## src/rtl/fetch_unit_pkg.sv

```systemverilog
// fetch_unit_pkg: fetch FSM state encodings and fetch-stage constants.
package fetch_unit_pkg;
  typedef enum logic [1:0] {
    FETCH_IDLE  = 2'd0,
    FETCH_REQ   = 2'd1,
    FETCH_VALID = 2'd2
  } fetch_state_t;
  localparam logic [2:0]  STAGE_FETCH = 3'd1;
  localparam logic [31:0] INSN_BYTES_DEF = 32'd4;
endpackage

```

## src/rtl/fetch_unit_pc_reg.sv

```systemverilog
// fetch_unit_pc_reg: program counter with redirect/advance/hold mux and sticky misaligned flag.
module fetch_unit_pc_reg #(
  parameter logic [31:0] RESET_PC = 32'h0000_0000,
  parameter logic [31:0] INSN_BYTES = 32'd4
) (
  input  logic        clk,
  input  logic        reset,
  input  logic        redirect,
  input  logic        inc,
  input  logic [31:0] target,
  output logic [31:0] pc,
  output logic        misaligned
);
  always_ff @(posedge clk or negedge reset) begin
    if (!reset) begin
      pc <= RESET_PC;
      misaligned <= 1'b0;
    end else begin
      pc <= redirect ? {target[31:2], 2'b00} : inc ? pc + INSN_BYTES : pc;
      misaligned <= misaligned | (redirect & |target[1:0]);
    end
  end
endmodule

```

## src/rtl/fetch_unit.sv

```systemverilog
// fetch_unit: instruction fetch stage (PC, imem request FSM, latched instruction).
// Optional FETCH_PERF_EN adds fetch_count_o/stall_count_o performance counters.
module fetch_unit
  import fetch_unit_pkg::*;
#(
  parameter logic [31:0] RESET_PC = 32'h0000_0000,
  parameter logic [31:0] INSN_BYTES = INSN_BYTES_DEF
) (
  input  logic        clk,
  input  logic        reset,
  input  logic [2:0]  stage_i,
  input  logic        pc_readin_i,
  input  logic        redirect_i,
  input  logic [31:0] redirect_pc_i,
  output logic        imem_req_o,
  output logic [31:0] imem_addr_o,
  input  logic        imem_ready_i,
  input  logic [31:0] imem_data_i,
  output logic [31:0] pc_o,
  output logic [31:0] instr_o,
  output logic        instr_valid_o,
  output logic        fetch_busy_o,
  output logic        misaligned_o
`ifdef FETCH_PERF_EN
  ,
  output logic [31:0] fetch_count_o,
  output logic [31:0] stall_count_o
`endif
);
  fetch_state_t state;

  fetch_unit_pc_reg #(.RESET_PC(RESET_PC), .INSN_BYTES(INSN_BYTES)) u_pc (
    .clk(clk),
    .reset(reset),
    .redirect(redirect_i),
    .inc(state == FETCH_VALID && pc_readin_i),
    .target(redirect_pc_i),
    .pc(pc_o),
    .misaligned(misaligned_o)
  );

  assign fetch_busy_o = state == FETCH_REQ;

  // A redirect abandons whatever is in flight, including a same-cycle ready.
  always_ff @(posedge clk or negedge reset) begin
    if (!reset) begin
      state <= FETCH_IDLE;
      imem_req_o <= 1'b0;
      imem_addr_o <= 32'h0;
      instr_o <= 32'h0;
      instr_valid_o <= 1'b0;
    end else if (redirect_i) begin
      state <= FETCH_IDLE;
      imem_req_o <= 1'b0;
      instr_valid_o <= 1'b0;
    end else begin
      case (state)
        FETCH_IDLE: if (stage_i == STAGE_FETCH) begin
          state <= FETCH_REQ;
          imem_addr_o <= pc_o;
          imem_req_o <= 1'b1;
        end
        FETCH_REQ: if (imem_ready_i) begin
          state <= FETCH_VALID;
          instr_o <= imem_data_i;
          instr_valid_o <= 1'b1;
          imem_req_o <= 1'b0;
        end
        FETCH_VALID: if (pc_readin_i) begin
          state <= FETCH_IDLE;
          instr_valid_o <= 1'b0;
        end
        default: state <= FETCH_IDLE;
      endcase
    end
  end

`ifdef FETCH_PERF_EN
  always_ff @(posedge clk or negedge reset) begin
    if (!reset) begin
      fetch_count_o <= 32'h0;
      stall_count_o <= 32'h0;
    end else begin
      fetch_count_o <= fetch_count_o + {31'h0, fetch_busy_o & imem_ready_i & ~redirect_i};
      stall_count_o <= stall_count_o + {31'h0, fetch_busy_o & ~imem_ready_i};
    end
  end
`endif
endmodule

```

## config.mk

```make
export PLATFORM = asap7
export DESIGN_NAME = fetch_unit
export DESIGN_NICKNAME = d
export VERILOG_FILES = /design/src/rtl/fetch_unit_pkg.sv /design/src/rtl/fetch_unit_pc_reg.sv /design/src/rtl/fetch_unit.sv
export SDC_FILE = /design/constraint.sdc
export NUM_CORES = 1
export LEC_CHECK = 0
export BUFFER_PORTS_ARGS = -buffer_cell BUFx4_ASAP7_75t_R
export CORE_ASPECT_RATIO = 1.4
export CORE_MARGIN = 2
export CORE_UTILIZATION = 48
export CORNER = TC
export DETAILED_ROUTE_END_ITERATION = 12
export PLACE_DENSITY = 0.84
export SLEW_MARGIN = 30
export SYNTH_ARGS = -nofsm -noshare
export SYNTH_HDL_FRONTEND = slang
export SYNTH_SLANG_ARGS = --single-unit
```

## constraint.sdc

```tcl
# times in ps, capacitances in fF
create_clock -name clk -period 265 [get_ports clk]
set_input_delay 13.25 -clock clk [delete_from_list [all_inputs] [get_ports clk]]
set_output_delay 13.25 -clock clk [all_outputs]
set_load 2 [all_outputs]
```

## asap7_excerpts/config.mk

```make
# From asap7/config.mk (excerpt)
# The design's config.mk overrides what is set with ?=.
export DONT_USE_CELLS          = *x1p*_ASAP7* *xp*_ASAP7*
export DONT_USE_CELLS          += SDF* ICG*
export PLACE_DENSITY ?= 0.60
export MIN_ROUTING_LAYER       ?= M2
export MIN_CLK_ROUTING_LAYER   ?= M4
export MAX_ROUTING_LAYER       ?= M7
```

## asap7_excerpts/tech.lef

```lef
# From asap7/lef/asap7_tech_1x_201209.lef (excerpt)
LAYER M1
  TYPE ROUTING ;
  DIRECTION VERTICAL ;
  PITCH 0.036 ;
  WIDTH 0.018 ;
END M1
LAYER M2
  TYPE ROUTING ;
  DIRECTION HORIZONTAL ;
  WIDTH 0.018 ;
  PITCH 0.045 0.036 ;
END M2
LAYER M3
  TYPE ROUTING ;
  DIRECTION VERTICAL ;
  PITCH 0.036 ;
  WIDTH 0.018 ;
END M3
LAYER M4
  TYPE ROUTING ;
  DIRECTION HORIZONTAL ;
  PITCH 0.048 ;
  WIDTH 0.024 ;
END M4
LAYER M5
  TYPE ROUTING ;
  DIRECTION VERTICAL ;
  PITCH 0.048 ;
  WIDTH 0.024 ;
END M5
LAYER M6
  TYPE ROUTING ;
  DIRECTION HORIZONTAL ;
  PITCH 0.064 ;
  WIDTH 0.032 ;
END M6
LAYER M7
  TYPE ROUTING ;
  DIRECTION VERTICAL ;
  PITCH 0.064 ;
  WIDTH 0.032 ;
  TYPE ROUTING ;
  DIRECTION VERTICAL ;
END M7
# From asap7/lef/asap7sc7p5t_28_R_1x_220121a.lef (excerpt)
SITE asap7sc7p5t
  CLASS CORE ;
  SIZE 0.054 BY 0.270 ;
END asap7sc7p5t
```

## asap7_excerpts/setRC.tcl

```tcl
# From asap7/setRC.tcl (excerpt)
# kohm/um and fF/um, for estimates until the routed wires are extracted.
set_layer_rc -layer M2 -resistance 4.62311E-02 -capacitance 1.84542E-01
set_layer_rc -layer M3 -resistance 3.63251E-02 -capacitance 1.53955E-01
set_layer_rc -layer M4 -resistance 2.03083E-02 -capacitance 1.89434E-01
set_layer_rc -layer M5 -resistance 1.93005E-02 -capacitance 1.71593E-01
set_layer_rc -layer M6 -resistance 1.18619E-02 -capacitance 1.76146E-01
set_layer_rc -layer M7 -resistance 1.25311E-02 -capacitance 1.47030E-01
set_wire_rc -signal -resistance 3.23151E-02 -capacitance 1.73323E-01
set_wire_rc -clock -resistance 5.13971E-02 -capacitance 1.44549E-01
```

## asap7_excerpts/cells.lib

```liberty
/* Parts of the Liberty data used for synthesis and timing (excerpt, values as in the source). It
   holds, for a selection of cell families, the type with the most instances after synthesis (run
   1). It also covers part of the worst setup path after layout (run 1). Some of that path's arcs
   have their delay table, in full. The other tables are samples, cut to their first index points.
   All files have the units and conditions of the first. Everything else is left out. */
/* asap7/lib/NLDM/asap7sc7p5t_AO_RVT_TT_nldm_211120.lib.gz */
library (asap7sc7p5t_AO_RVT_TT_nldm_211120) {
  delay_model : table_lookup;
  capacitive_load_unit (1,ff);
  leakage_power_unit : "1pW";
  time_unit : "1ps";
  voltage_unit : "1V";
  input_threshold_pct_fall : 50;
  input_threshold_pct_rise : 50;
  nom_temperature : 25;
  nom_voltage : 0.7;
  output_threshold_pct_fall : 50;
  output_threshold_pct_rise : 50;
  slew_lower_threshold_pct_fall : 10;
  slew_lower_threshold_pct_rise : 10;
  slew_upper_threshold_pct_fall : 90;
  slew_upper_threshold_pct_rise : 90;
  operating_conditions (PVT_0P7V_25C) {
    process : 1;
    temperature : 25;
    voltage : 0.7;
  }
  lu_table_template (delay_template_7x7_x1) {
    variable_1 : input_net_transition;
    variable_2 : total_output_net_capacitance;
  }
  cell (AO21x1_ASAP7_75t_R) {
    area : 0.08748;
    leakage_power () {
      value : 121.333;
    }
    pin (Y) {
      direction : output;
      function : "(A1 * A2) + (B)";
      timing () {
        related_pin : "A2";
        timing_sense : positive_unate;
        timing_type : combinational;
        cell_rise (delay_template_7x7_x1) {
          index_1 ("5, 10, 20, 40, 80, 160, 320");
          index_2 ("0.72, 1.44, 2.88, 5.76, 11.52, 23.04, 46.08");
          values ( \
            "16.8038, 20.1051, 26.1078, 37.6107, 60.3662, 105.754, 196.461", \
            "18.3292, 21.6238, 27.6304, 39.1432, 61.905, 107.305, 198.041", \
            "21.2231, 24.5057, 30.5382, 42.0399, 64.8235, 110.225, 200.943", \
            "25.2341, 28.6033, 34.7902, 46.37, 69.168, 114.581, 205.303", \
            "30.7877, 34.2057, 40.339, 51.9906, 75.0325, 120.461, 211.18", \
            "38.0617, 41.5957, 47.7751, 59.34, 82.2048, 127.989, 218.891", \
            "47.2921, 51.3045, 57.6855, 69.2553, 92.0466, 137.555, 229.176" \
          );
        }
      }
    }
    pin (A1) {
      direction : input;
      capacitance : 0.556025;
      rise_capacitance : 0.556025;
      fall_capacitance : 0.547479;
    }
    pin (A2) {
      direction : input;
      capacitance : 0.57002;
      rise_capacitance : 0.57002;
      fall_capacitance : 0.56961;
    }
    pin (B) {
      direction : input;
      capacitance : 0.570737;
      rise_capacitance : 0.56451;
      fall_capacitance : 0.570737;
    }
  }
}
/* asap7/lib/NLDM/asap7sc7p5t_INVBUF_RVT_TT_nldm_220122.lib.gz */
library (asap7sc7p5t_INVBUF_RVT_TT_nldm_211120) {
  cell (INVx1_ASAP7_75t_R) {
    area : 0.04374;
    leakage_power () {
      value : 51.1588;
    }
    pin (Y) {
      direction : output;
      function : "!A";
    }
    pin (A) {
      direction : input;
      capacitance : 0.619928;
      rise_capacitance : 0.619928;
      fall_capacitance : 0.619647;
    }
  }
}
/* asap7/lib/NLDM/asap7sc7p5t_OA_RVT_TT_nldm_211120.lib.gz */
library (asap7sc7p5t_OA_RVT_TT_nldm_211120) {
  cell (OA21x2_ASAP7_75t_R) {
    area : 0.10206;
    leakage_power () {
      value : 177.822;
    }
    pin (Y) {
      direction : output;
      function : "(A1 * B) + (A2 * B)";
    }
    pin (A1) {
      direction : input;
      capacitance : 0.554684;
      rise_capacitance : 0.547145;
      fall_capacitance : 0.554684;
    }
    pin (A2) {
      direction : input;
      capacitance : 0.584891;
      rise_capacitance : 0.583924;
      fall_capacitance : 0.584891;
    }
    pin (B) {
      direction : input;
      capacitance : 0.572654;
      rise_capacitance : 0.572654;
      fall_capacitance : 0.565111;
    }
  }
}
/* asap7/lib/NLDM/asap7sc7p5t_SEQ_RVT_TT_nldm_220123.lib */
library (asap7sc7p5t_SEQ_RVT_TT_nldm_220123) {
  lu_table_template (delay_template_7x7) {
    variable_1 : input_net_transition;
    variable_2 : total_output_net_capacitance;
  }
  power_lut_template (passive_power_template_7x1) {
    variable_1 : input_transition_time;
  }
  cell (DFFASRHQNx1_ASAP7_75t_R) {
    area : 0.37908;
    leakage_power () {
      value : 288.555;
    }
    pin (QN) {
      direction : output;
      function : "IQN";
      timing () {
        related_pin : "CLK";
        timing_sense : non_unate;
        timing_type : rising_edge;
        cell_fall (delay_template_7x7) {
          index_1 ("5, 10, 20, 40, 80, 160, 320");
          index_2 ("0.72, 1.44, 2.88, 5.76, 11.52, 23.04, 46.08");
          values ( \
            "52.3163, 58.133, 67.2161, 80.6453, 102.26, 141.037, 216.121", \
            "54.0278, 59.8579, 68.9454, 82.3745, 103.994, 142.767, 217.848", \
            "57.3852, 63.2169, 72.3062, 85.7377, 107.359, 146.133, 221.215", \
            "63.0432, 68.8819, 77.9739, 91.4094, 113.046, 151.79, 226.828", \
            "71.2421, 77.1001, 86.1947, 99.6339, 121.274, 160.028, 235.072", \
            "82.509, 88.3227, 97.4044, 110.844, 132.466, 171.227, 246.26", \
            "97.6352, 103.419, 112.47, 125.896, 147.549, 186.348, 261.403" \
          );
        }
      }
    }
    pin (CLK) {
      direction : input;
      capacitance : 0.462899;
      rise_capacitance : 0.462899;
      fall_capacitance : 0.461096;
      internal_power () {
        when : "(!D * !RESETN * !SETN * !QN)";
        rise_power (passive_power_template_7x1) {
          index_1 ("5, 10, 20");
          values ( \
            "0.267014, 0.264108, 0.259228" \
          );
        }
      }
    }
    pin (D) {
      direction : input;
      capacitance : 0.561679;
      rise_capacitance : 0.561679;
      fall_capacitance : 0.558755;
    }
    pin (RESETN) {
      direction : input;
      capacitance : 0.73979;
      rise_capacitance : 0.73979;
      fall_capacitance : 0.737324;
    }
    pin (SETN) {
      direction : input;
      capacitance : 1.07945;
      rise_capacitance : 1.07724;
      fall_capacitance : 1.07945;
    }
    ff (IQN,IQNN) {
      clear : "!SETN";
      clocked_on : "CLK";
      next_state : "!D";
      preset : "!RESETN";
    }
  }
}
/* asap7/lib/NLDM/asap7sc7p5t_SIMPLE_RVT_TT_nldm_211120.lib.gz */
library (asap7sc7p5t_SIMPLE_RVT_TT_nldm_211120) {
  cell (NOR2x1_ASAP7_75t_R) {
    area : 0.08748;
    leakage_power () {
      value : 82.0628;
    }
    pin (Y) {
      direction : output;
      function : "(!A * !B)";
    }
    pin (A) {
      direction : input;
      capacitance : 1.00136;
      rise_capacitance : 0.963743;
      fall_capacitance : 1.00136;
    }
    pin (B) {
      direction : input;
      capacitance : 1.01718;
      rise_capacitance : 1.01718;
      fall_capacitance : 1.01471;
    }
  }
}
```

## Word level (Yosys, flattened, before mapping)

Cells that the tools add are included.

| word-level totals | value |
|---|---|
| bits in latches | 0 |
| memory bits (read-only) | 0 |
| output and inout port bits | 100 |
| logic and storage cells | 43 |
| flip-flop bits (word level) | 101 |
| memories kept | 0 |
| RAM bits | 0 |

| cells by class | value |
|---|---|
| div/mod/pow operators | 0 |
| shift operators | 0 |
| bitwise operators | 3 |
| reduce and logical (&&, ||, !) cells | 11 |
| multipliers | 0 |
| add/sub/neg operators | 1 |
| muxes and demuxes | 15 |
| magnitude comparators | 0 |
| equal/unequal tests | 6 |

Operators by type and width:

| cell | count |
|---|---|
| $mux W32 | 2 |
| $add A32 B3 Y32 const B | 1 |
| $reduce_and A3 Y1 | 5 |
| $ne A3 B3 Y1 const B | 3 |
| $mux W2 | 4 |
| $mux W1 | 6 |
| $pmux W2 S3 | 1 |
| $reduce_bool A3 Y1 | 2 |
| $pmux W1 S2 | 2 |
| $eq A3 B1 Y1 const B | 1 |
| $eq A2 B1 Y1 const B | 1 |
| $eq A2 B2 Y1 const B | 1 |
| $logic_not A2 Y1 | 1 |
| $reduce_bool A2 Y1 | 1 |
| $reduce_or A2 Y1 | 1 |
| $and A1 B1 Y1 | 1 |
| $logic_and A1 B1 Y1 | 1 |
| $not A1 Y1 | 1 |
| $or A1 B1 Y1 | 1 |

## Longest topological paths before layout

Gate-level depths: netlist (run 1).

| logic depth | value |
|---|---|
| depth after elaboration | 4 |
| mapped depth | 7 |

## Cells and area by module

From an unflattened synthesis (run 1), not the netlist that was laid out.

| second synthesis, totals | value |
|---|---|
| cell total of the unflattened synthesis | 512 |
| area, all modules | 72.987 um^2 |

Modules (own cells, without submodules):

| module | seq. area each (um^2) | instances | cells each | area an instance (um^2) |
|---|---|---|---|---|
| fetch_unit | 25.777 | 1 | 299 | 44.250 |
| fetch_unit_pc_reg | 11.751 | 1 | 213 | 28.737 |

## Least setup slack after synthesis (run 1)

Ideal clock, no wire load.

| timing path | value |
|---|---|
| path kind | reg-to-reg |
| start | reg u_pc.pc[13] |
| end | reg u_pc.pc[20] |
| stages on the path, launching flop included | 7 |
| required time | 245.5 ps |
| arrival time | 280.4 ps |
| setup slack | -34.9 ps |
| path buffers | 1 |
| setup time | 19.5 ps |
| cells stage by stage | DFFASRHQNx1 -> OR5x1 -> OR4x1 -> BUFx6f -> OR3x1 -> OAI21x1 -> AO222x2 |

| between the ends | value |
|---|---|
| word-level cells in the longest chain between the ends | 3 |

RTL lines:

| what | line | RTL |
|---|---|---|
| start: declaration | fetch_unit_pc_reg.sv:11 | `output logic [31:0] pc,` |
| start signal: assignment | fetch_unit_pc_reg.sv:19 | `pc <= redirect ? {target[31:2], 2'b00} : inc ? pc + INSN_BYTES : pc;` |
| $add A32 B3 Y32 | fetch_unit_pc_reg.sv:19 |  |
| $mux W32 (2 in series) | fetch_unit_pc_reg.sv:19 |  |

Every way passes these cells. The select of a mux whose other input is x is not followed.
A chain may end at the register's enable or synchronous reset.

## Worst setup path in the final report (run 1)

| timing path | value |
|---|---|
| start | reg u_pc.pc[7] |
| end | reg u_pc.pc[21] |

Same word-level chain as after synthesis.

## The excerpt's cells in the synthesized netlist (run 1)

Instances and area:

| cell | count | total area (um^2) |
|---|---|---|
| INVx1 | 104 | 4.549 |
| DFFASRHQNx1 | 97 | 36.771 |
| AO21x1 | 87 | 7.611 |
| OA21x2 | 35 | 3.572 |
| NOR2x1 | 35 | 3.062 |
| types not in the excerpt (23) | 160 | 16.563 |
| all cells | 518 | 72.127 |

## Cell delays on the worst setup path of the routed design (run 1)

With extracted wires. A load is pins plus wire; the timer also models wire resistance, so a delay can differ from the table's value at that load.

| start of the path | value |
|---|---|
| path kind | reg-to-reg |
| clock arrival at the launching flip-flop | 65.8 ps |

Arcs:

| cell | pins | edge in and out | wire delay to the input (ps) | input transition (ps) | fanout | load (fF) | arc delay (ps) | arrival at the output (ps) |
|---|---|---|---|---|---|---|---|---|
| DFFASRHQNx1 | CLK to QN | rise to fall | 0.0 | 29.7 | 2 | 1.35 | 65.2 | 131.0 |
| BUFx3 | A to Y | fall to fall | 0.1 | 26.7 | 3 | 2.11 | 25.1 | 156.2 |
| OR4x1 | C to Y | fall to fall | 0.2 | 10.0 | 2 | 1.49 | 41.3 | 197.6 |
| OR4x2 | A to Y | fall to fall | 0.2 | 19.7 | 6 | 5.51 | 54.5 | 252.3 |
| OR4x1 | D to Y | fall to fall | 1.1 | 33.4 | 1 | 1.24 | 44.7 | 298.1 |
| XNOR2x2 | B to Y | fall to rise | 0.2 | 18.0 | 1 | 0.73 | 30.5 | 328.8 |
| AO21x1 | A2 to Y | rise to rise | 0.1 | 9.6 | 1 | 0.60 | 17.7 | 346.5 |

| end of the path | value |
|---|---|
| arrival time | 346.6 ps |
| required time | 314.8 ps |
| setup slack | -31.7 ps |

==> results.cfg, run 1 <==
[yosys]
synth-seq-cells = 97
ys_warn_count = 1
synth.most_common_cell = INVx1
yosysTopAreaCellShare = 0.5098
syn_avg_cell_area_um2 = 0.1392
ys_seq_area_frac = 0.5098
postSynthCellCount = 518
synthArstFlopShare = 1.000
synth_area_leader_cell = DFFASRHQNx1
ys_top_cells_by_area = DFFASRHQNx1 51%, AO21x1 11%, INVx1 6.3%
synthTopCellsByCount = 104 x INVx1, 97 x DFFASRHQNx1, 87 x AO21x1, 35 x NOR2x1, 35 x OA21x2
ys_types = 28
synth_flop_cell = DFFASRHQNx1
synth_area_um2 = 72.13

[placed_design]
dpl_cell_area_um2 = 99.22
place_inst = 911
port-buffer-count = 167
post-place-ws_ps = -29.18
place_congestion = 0.5951
hpwl_mm = 1.605

[clock_tree]
clk_pin_slew_ps = 30
clock_sinks = 97
clockBufferDepth = 2
htreeDepth = 3
cts_tree = built
cts-root-buf = BUFx4
clk_latency_ps = 66
cts_buffers = 9

[hold_path]
hold_class = in2reg
hold_path_depth = 4
holdPathEnd = u_pc.pc[13]
min_from = redirect_pc_i[13]

[routing]
drtIter0Drc = 158
ant_nets = 0
drt_pre_antenna_iters = 4
wl_per_cell_um = 2.049
dr_total_vias = 6716
drc = 0
vias_per_cell = 6.348
routed_wl_mm = 2.168

[floorplan]
std_cell_rows = 53
fp.dieH_um = 18.50
dieArea_um2 = 265.7
die_width_um = 14.36
initial_core_util = 0.4913
ioPinCount = 172
core_um2 = 146.8

[timing]
tightestPinTransition_ps = 178.5
setup_viol = 22
grt_setup_unrepaired = true
skew_ps = 5.236
finalCritPeriodShare = 1.120
finalWorstSetupSlack_ps = -31.73
period_minus_slack_ps = 296.7
relSlewSlack = 0.4421
final-hold-violation-count = 0
fmax_mhz = 3370
drv_slew = 0

[critical_path]
end_kind = flip-flop
crit_fanout = 6
crit_buf_inv = 1
start_kind = flip-flop
reg2reg_from = u_pc.pc[7]
arrival_ps = 347
crit_cells = 6
crit_path_max_incr_delay_ps = 65
path_class = reg2reg
required_ps = 315
cpMaxStageDelayCell = DFFASRHQNx1
critPathTopFamily = simple AND/OR/NAND/NOR gates
regToRegSetupSlack_ps = -32
cp_common_cell = OR4x1
path_cells = BUFx3 -> OR4x1 -> OR4x2 -> OR4x1 -> XNOR2x2 -> AO21x1
r2r_cells = 6
r2r-end = u_pc.pc[21]

[final_layout]
drive_above_1_share = 0.4748
final_cell_count_no_fill = 1058
nNetsFinal = 1019
syn_to_final_growth_pct = 53.31
num_antenna_cells = 0
fin_area_um2 = 110.6

[power]
irDropWorstVdd_mv = 5.449
p_leak_uw = 0.08326
p_per_area_nw_per_um2 = 12810
totalPowerFinal_uw = 1417

[grt]
top_usage_layer = M3
use_m3 = 0.2079
m4_usage = 0.03490
grt_overflow = 0
grt_pass1_vias = 6331
grt_util_m2 = 0.1981
grt_pass1_wl_mm = 3.360
track_usage = 0.09661
grt_max_degree = 37

[status]
status = complete, but fails checks
failed_checks = negative setup slack

[job]
cap_violations = 0
[worst max path at each step]
stage / startpoint / end / slack (ps)
final: u_pc.pc[7] / u_pc.pc[21] / -32
after global placement: u_pc.pc[19] / u_pc.pc[27] / -22
after CTS: u_pc.pc[7] / u_pc.pc[25] / -30
after detailed placement: u_pc.pc[19] / u_pc.pc[27] / -29
after floorplan: u_pc.pc[14] / u_pc.pc[20] / -33
after global routing: u_pc.pc[12] / u_pc.pc[20] / -36
[worst reg2reg max path, delay by kind of cell (launching register included)]
kind	cells	stage delay, ps
AOI/OAI and AO/OA	1	18
DFF	1	65
and+or+nand+nor	3	142
buffers and inverters	1	25
xor gates and xnor gates	1	31
[power breakdown]
group | switching (µW) | internal (µW)
registers | 57.9 | 508
clock network | 146 | 88.7
logic | 261 | 356
[kinds of logic after synthesis]
kind of cell	after synthesis	share of synthesized area
XOR/XNOR	17	0.03841
flip-flops	97	0.5098
other	2	0.001213
buffers and inverters	135	0.09541
AND/OR/NAND/NOR	121	0.1585
AO/OA/AOI/OAI	146	0.1967
[layout by cell type (no fill, tap or decap), types with 2 or more instances in the layout]
cell type    count
NAND2x1          3
OR3x1           18
XNOR2x1          3
TIELOx1          4
XNOR2x2         14
NOR2x1          35
BUFx4          176
BUFx2          122
AND2x2          19
AO21x1          87
AND3x1           6
OAI21x1          6
OA21x2          35
INVx3            2
BUFx3           55
OR5x1            7
NOR3x1           3
AOI21x1          3
DFFASRHQNx1     97
OA211x2         11
OR2x2            5
BUFx6f           8
OR4x1           22
TIEHIx1         97
INVx1          104
[sequential cells by signal (all words and copies together), names as in the netlist]
register / count
u_pc.misaligned: 1
instr_o: 32
imem_req_o: 1
imem_addr_o: 30
state: 2
u_pc.pc: 30
instr_valid_o: 1
[routing by layer]
metal / part of all wire / wire, µm / vias to the layer above
M4: 0.12 / 258 / 107
M7: 0 / 0 / -
M1: - / - / 2435
M6: 0 / 0 / 0
M5: 0.045 / 98 / 2
M3: 0.51 / 1116 / 546
M2: 0.32 / 694 / 3626
[final cells by class]
type | instances | area (µm²)
clock buffers | 12 | 1.239
clock inverters | 4 | 0.3353
fillers | 608 | 36.25
inverters | 104 | 4.549
multi-input cells | 284 | 28.40
flip-flops and latches | 97 | 36.77
well taps | 106 | 3.091
tie cells | 101 | 4.418
repair buffers | 350 | 31.77
[what timing repair did]
item | CTS | global route
hold buffers | 113 | 7
gates cloned | 0 | 0
setup endpoints to repair | 18 | 19
pin swaps | 23 | 16
setup buffers | 6 | 5
endpoints found under the hold margin | 101 | 7
resized for setup | 0 | 2
[per-stage QoR]
step	hold WS [ps]	util	TNS, ps
after detailed placement	37.07	0.6758	-308.3
after floorplan	-7.913	-	-271.3
after CTS	0.3630	0.7462	-317.2
final	3.399	0.7531	-435.7
after global routing	0.3811	0.7531	-540.8
after global placement	36.84	0.6758	-232.4
No activity file was read; power rests on OpenSTA's default activity.
==> run 2: changes to the inputs <==
Settings changed: CAP_MARGIN from default to 5, TNS_END_PERCENT from default to 30.
==> run 2 against run 1 <==
The run still ends with negative setup slack unresolved. Flip-flop and latch count stayed put. Cell area about the same. Critical path depth unchanged. Via count is 1.7% lower. Routed wire length rose by 0.69%. Sequential power barely moved. Total power grew 1.2%. Fmax is essentially flat. Combinational power rose by 1%. Die area unchanged.
==> results.cfg, run 2 (synthesis gave the netlist of run 1 again) <==
[status]
status = complete, but fails checks
failed_checks = negative setup slack

[routing]
wl_per_cell_um = 2.073
ant_nets = 0
routed_wl_mm = 2.183
vias_per_cell = 6.271
dr_total_vias = 6603
drt_pre_antenna_iters = 4
drtIter0Drc = 132
drc = 0

[critical_path]
arrival_ps = 345
crit_fanout = 7
required_ps = 313
end_kind = flip-flop
reg2reg_from = u_pc.pc[5]
start_kind = flip-flop
crit_start = u_pc.pc[5]
path_class = reg2reg

[timing]
tightestPinTransition_ps = 86.80
finalWorstSetupSlack_ps = -31.84
final-hold-violation-count = 0
skew_ps = 5.318
grt_setup_unrepaired = true
period_minus_slack_ps = 296.8
fmax_mhz = 3369
finalCritPeriodShare = 1.120
drv_slew = 0
relSlewSlack = 0.7288
setup_viol = 19

[clock_tree]
clk_latency_ps = 66
clk_pin_slew_ps = 30
cts_tree = built
cts-root-buf = BUFx4
clock_sinks = 97
htreeDepth = 3
cts_buffers = 9
clockBufferDepth = 2

[job]
cap_violations = 0

[grt]
grt_pass1_wl_mm = 3.353
grt_max_degree = 64
track_usage = 0.09723
grt_overflow = 0
grt_pass1_vias = 6328

[floorplan]
die_width_um = 14.36
initial_core_util = 0.4913
core_um2 = 146.8
dieArea_um2 = 265.7
ioPinCount = 172
fp.dieH_um = 18.50
std_cell_rows = 53

[power]
p_per_area_nw_per_um2 = 12970
p_leak_uw = 0.08265
totalPowerFinal_uw = 1433
irDropWorstVdd_mv = 6.978

[placed_design]
hpwl_mm = 1.598
port-buffer-count = 167
place_inst = 910
place_congestion = 0.5706

[final_layout]
largest-register = instr_o
largest_register_ffs = 32
syn_to_final_growth_pct = 53.24
nNetsFinal = 1015
fin_util = 0.7528
layout_commonest_cell = BUFx4
drive_above_1_share = 0.4731
largestRegisters = instr_o (32), imem_addr_o (30), u_pc.pc (30)
num_antenna_cells = 0
layout_common_cells = 176 x BUFx4, 120 x BUFx2, 104 x INVx1
final_cell_count_no_fill = 1053

[hold_path]
hold_class = in2reg
min_from = redirect_pc_i[19]
==> run 2: changes by cell type in the layout (fill, tap and decap cells not counted) <==
cell | before | now
BUFx10 | 0 | 2
BUFx12 | 0 | 2
BUFx12f | 0 | 1
BUFx2 | 122 | 120
BUFx3 | 55 | 52
BUFx6f | 8 | 4
BUFx8 | 1 | 0
INVx3 | 2 | 3
INVx5 | 1 | 0
OR4x1 | 22 | 21
OR4x2 | 1 | 2
==> run 2: per-stage QoR <==
stage / worst slack [ps] / instance area [µm²] / hold WS (ps) / setup TNS (ps)
floorplan: -33.60 / 76.46 / -7.913 / -306.0
global placement: -35.14 / 99.01 / 44.82 / -371.6
detailed placement: -37.95 / 99.01 / 43.85 / -424.8
CTS: -33.15 / 109.4 / 1.129 / -379.4
global route: -35.80 / 110.5 / 0.09604 / -465.7
finish: -31.84 / 110.5 / 2.915 / -390.9
==> run 2: per-layer routing <==
layer | up-vias | track usage | wire, µm | part of all wire
M7 | - | 0 | 0 | 0
M6 | 0 | 0 | 0 | 0
M5 | 0 | 0.02768 | 94 | 0.043
M4 | 86 | 0.04045 | 281 | 0.13
M3 | 573 | 0.2147 | 1134 | 0.52
M2 | 3520 | 0.1881 | 673 | 0.31
M1 | 2424 | - | - | -
==> run 2: final timing paths <==
kind                                   end  slack [ps]  depth (start not counted)
min                            u_pc.pc[19]           3                          4
max in group asynchronous      u_pc.pc[29]         155                          7
min reg2reg                u_pc.misaligned          67                          2
max reg2reg                    u_pc.pc[26]         -32                          6
max                            u_pc.pc[26]         -32                          6
min in group asynchronous      u_pc.pc[12]          11                          5
==> run 2: where the power goes <==
group          internal (µW)  leakage, µW  switching, µW
Sequential               508       0.0173           58.2
Combinational            357       0.0633            265
Clock                   99.5      0.00202            145
==> run 2: layout make-up <==
class                      instances  area [µm²]
tap                              106       3.091
sequential                        97       36.77
clock buffer                      11       1.327
clock inverter                     4      0.3062
multi-input combinational        284       28.42
timing repair buffer             346       31.65
inverter                         104       4.549
fill                             620       36.29
tie                              101       4.418
==> run 2: timing repair <==
item | in CTS | in global routing
resized for setup | 3 | 2
pin swaps | 12 | 15
setup endpoints to repair | 20 | 25
endpoints found under the hold margin | 112 | 4
setup buffers | 2 | 4
hold buffers | 116 | 4
==> run 2: worst max-delay path: stages (launching register included) <==
cell and delay (ps):
DFFASRHQNx1 66, OR4x1 56, OR4x2 62, BUFx6f 27, OR3x1 32, XNOR2x1 13, AO21x1 21
==> run 3: changes to the inputs <==
Settings changed: SETUP_SLACK_MARGIN from default to 30.0.
==> run 3 against run 2 <==
The flow still finishes with violations (negative setup slack). Hold slack got worse by 1.9 ps. Final cell count up 1.5%. Sequential share of layout area is 1.2 points lower. Clock power is 3% higher. Combinational power grew 3.2%. Flip-flop and latch count unchanged. Critical path depth unchanged. Die area is the same. Non-clock buffer count rose by 15. Worst setup slack worse by 6.2 ps. Clock skew fell by 0.22 ps. Utilization is 2.7 points higher. Largest power group unchanged.
==> results.cfg, run 3 (synthesis gave the netlist of run 1 again) <==
[power]
p_leak_uw = 0.08966
irDropWorstVdd_mv = 5.821
totalPowerFinal_uw = 1477
p_per_area_nw_per_um2 = 12890

[timing]
finalWorstSetupSlack_ps = -38.03
period_minus_slack_ps = 303.0
tightestPinTransition_ps = 174.1
setup_viol = 23
fmax_mhz = 3300
finalCritPeriodShare = 1.144
grt_setup_unrepaired = true
drv_slew = 0
final-hold-violation-count = 0
skew_ps = 5.101
relSlewSlack = 0.4559

[placed_design]
place_congestion = 0.6031
dpl_cell_area_um2 = 99.65
port-buffer-count = 167
hpwl_mm = 1.578

[hold_path]
hold_class = in2reg

[floorplan]
std_cell_rows = 53
dieArea_um2 = 265.7
ioPinCount = 172
core_um2 = 146.8
fp.dieH_um = 18.50
die_width_um = 14.36
initial_core_util = 0.4913

[final_layout]
drive_above_1_share = 0.5140
fin_area_um2 = 114.5
num_antenna_cells = 0
largest-register = instr_o
layout_common_cells = 175 x BUFx4, 128 x BUFx2, 100 x INVx1
layout_commonest_cell = BUFx4
nNetsFinal = 1030
largest_register_ffs = 32
syn_to_final_growth_pct = 58.80
largestRegisters = instr_o (32), imem_addr_o (30), u_pc.pc (30)

[clock_tree]
clk_pin_slew_ps = 32
cts_buffers = 9
cts_tree = built
clock_sinks = 97
clk_latency_ps = 67
cts-root-buf = BUFx4
htreeDepth = 3
clockBufferDepth = 2

[critical_path]
regToRegSetupSlack_ps = -38
required_ps = 314
start_kind = flip-flop
crit_buf_inv = 1
path_class = reg2reg
path_cells = BUFx3 -> OR4x1 -> OR4x2 -> OR4x1 -> OA211x2 -> NOR2x1
critPathTopFamily = simple AND/OR/NAND/NOR gates
crit_path_max_incr_delay_ps = 70
end_kind = flip-flop
cp_common_cell = OR4x1
cpMaxStageDelayCell = DFFASRHQNx1
arrival_ps = 352
crit_fanout = 6

[routing]
drc = 0
ant_nets = 0
routed_wl_mm = 2.228
drtIter0Drc = 107
dr_total_vias = 6753
wl_per_cell_um = 2.084
drt_pre_antenna_iters = 4
vias_per_cell = 6.317

[status]
failed_checks = negative setup slack
status = complete, but fails checks

[grt]
grt_pass1_vias = 6391
grt_pass1_wl_mm = 3.370
grt_max_degree = 75
track_usage = 0.09703
grt_overflow = 0

[job]
cap_violations = 0
## run 3: metrics by stage
stage | setup TNS [ps] | hold WS (ps) | setup WS, ps | utilization | instances
final | -509.9 | 1.061 | -38.03 | 0.7801 | 1069
after global routing | -611.2 | -0.2061 | -41.37 | 0.7801 | 1069
after CTS | -443.8 | 0.01779 | -31.98 | 0.7600 | 1053
after detailed placement | -476.5 | 26.35 | -30.84 | 0.6787 | 914
after global placement | -390.4 | 25.40 | -27.02 | 0.6787 | 914
after floorplan | -282.2 | -7.913 | -33.43 | - | 617
## run 3: layer usage
layer,GRT usage,vias up,part of all wire,wire (µm)
M7,0,-,0,0
M6,0,0,0,0
M5,0.03217,0,0.053,119
M4,0.03140,111,0.12,258
M3,0.2114,590,0.52,1156
M2,0.1955,3597,0.31,694
M1,-,2455,-,-
## run 3: power breakdown
group          total (µW)  leakage, µW  internal [µW]  switching (µW)
sequential            582       0.0173            508            74.3
clock                 252      0.00212           91.3             160
combinational         643       0.0702            376             267
total                1480       0.0897            975             502
## run 3: final cells by class
class | count | area (µm²)
clock inverter | 6 | 0.8165
clock buffer | 10 | 1.123
sequential | 97 | 36.77
timing repair buffer | 361 | 33.56
tap | 106 | 3.091
tie | 101 | 4.418
multi-input combinational | 284 | 30.09
inverter | 104 | 4.666
fill | 609 | 32.28
## run 3: path summary, 6_finish.rpt
| path | startpoint | endpoint | cells past startpoint |
|---|---|---|---|
| setup / recovery | u_pc.pc[7] | u_pc.pc[29] | 6 |
| hold / removal | redirect_pc_i[17] | u_pc.pc[17] | 4 |
| setup reg to reg | u_pc.pc[7] | u_pc.pc[29] | 6 |
| hold reg to reg | instr_o[12] | instr_o[12] | 2 |
| max in group asynchronous | reset | imem_addr_o[29] | 5 |
| min in group asynchronous | reset | u_pc.pc[30] | 5 |
## run 3: worst register-to-register path, stage delays in order (launching register included)
cell and delay [ps]:
DFFASRHQNx1 70, BUFx3 27, OR4x1 41, OR4x2 54, OR4x1 47, OA211x2 35
NOR2x1 11
## run 3: repair_timing
item                                   CTS  global route
setup endpoints to repair               81            73
gates resized for setup                 27            36
pin swaps                               29            35
endpoints found under the hold margin   89            17
hold buffers                           116            12
setup buffers                            7             4
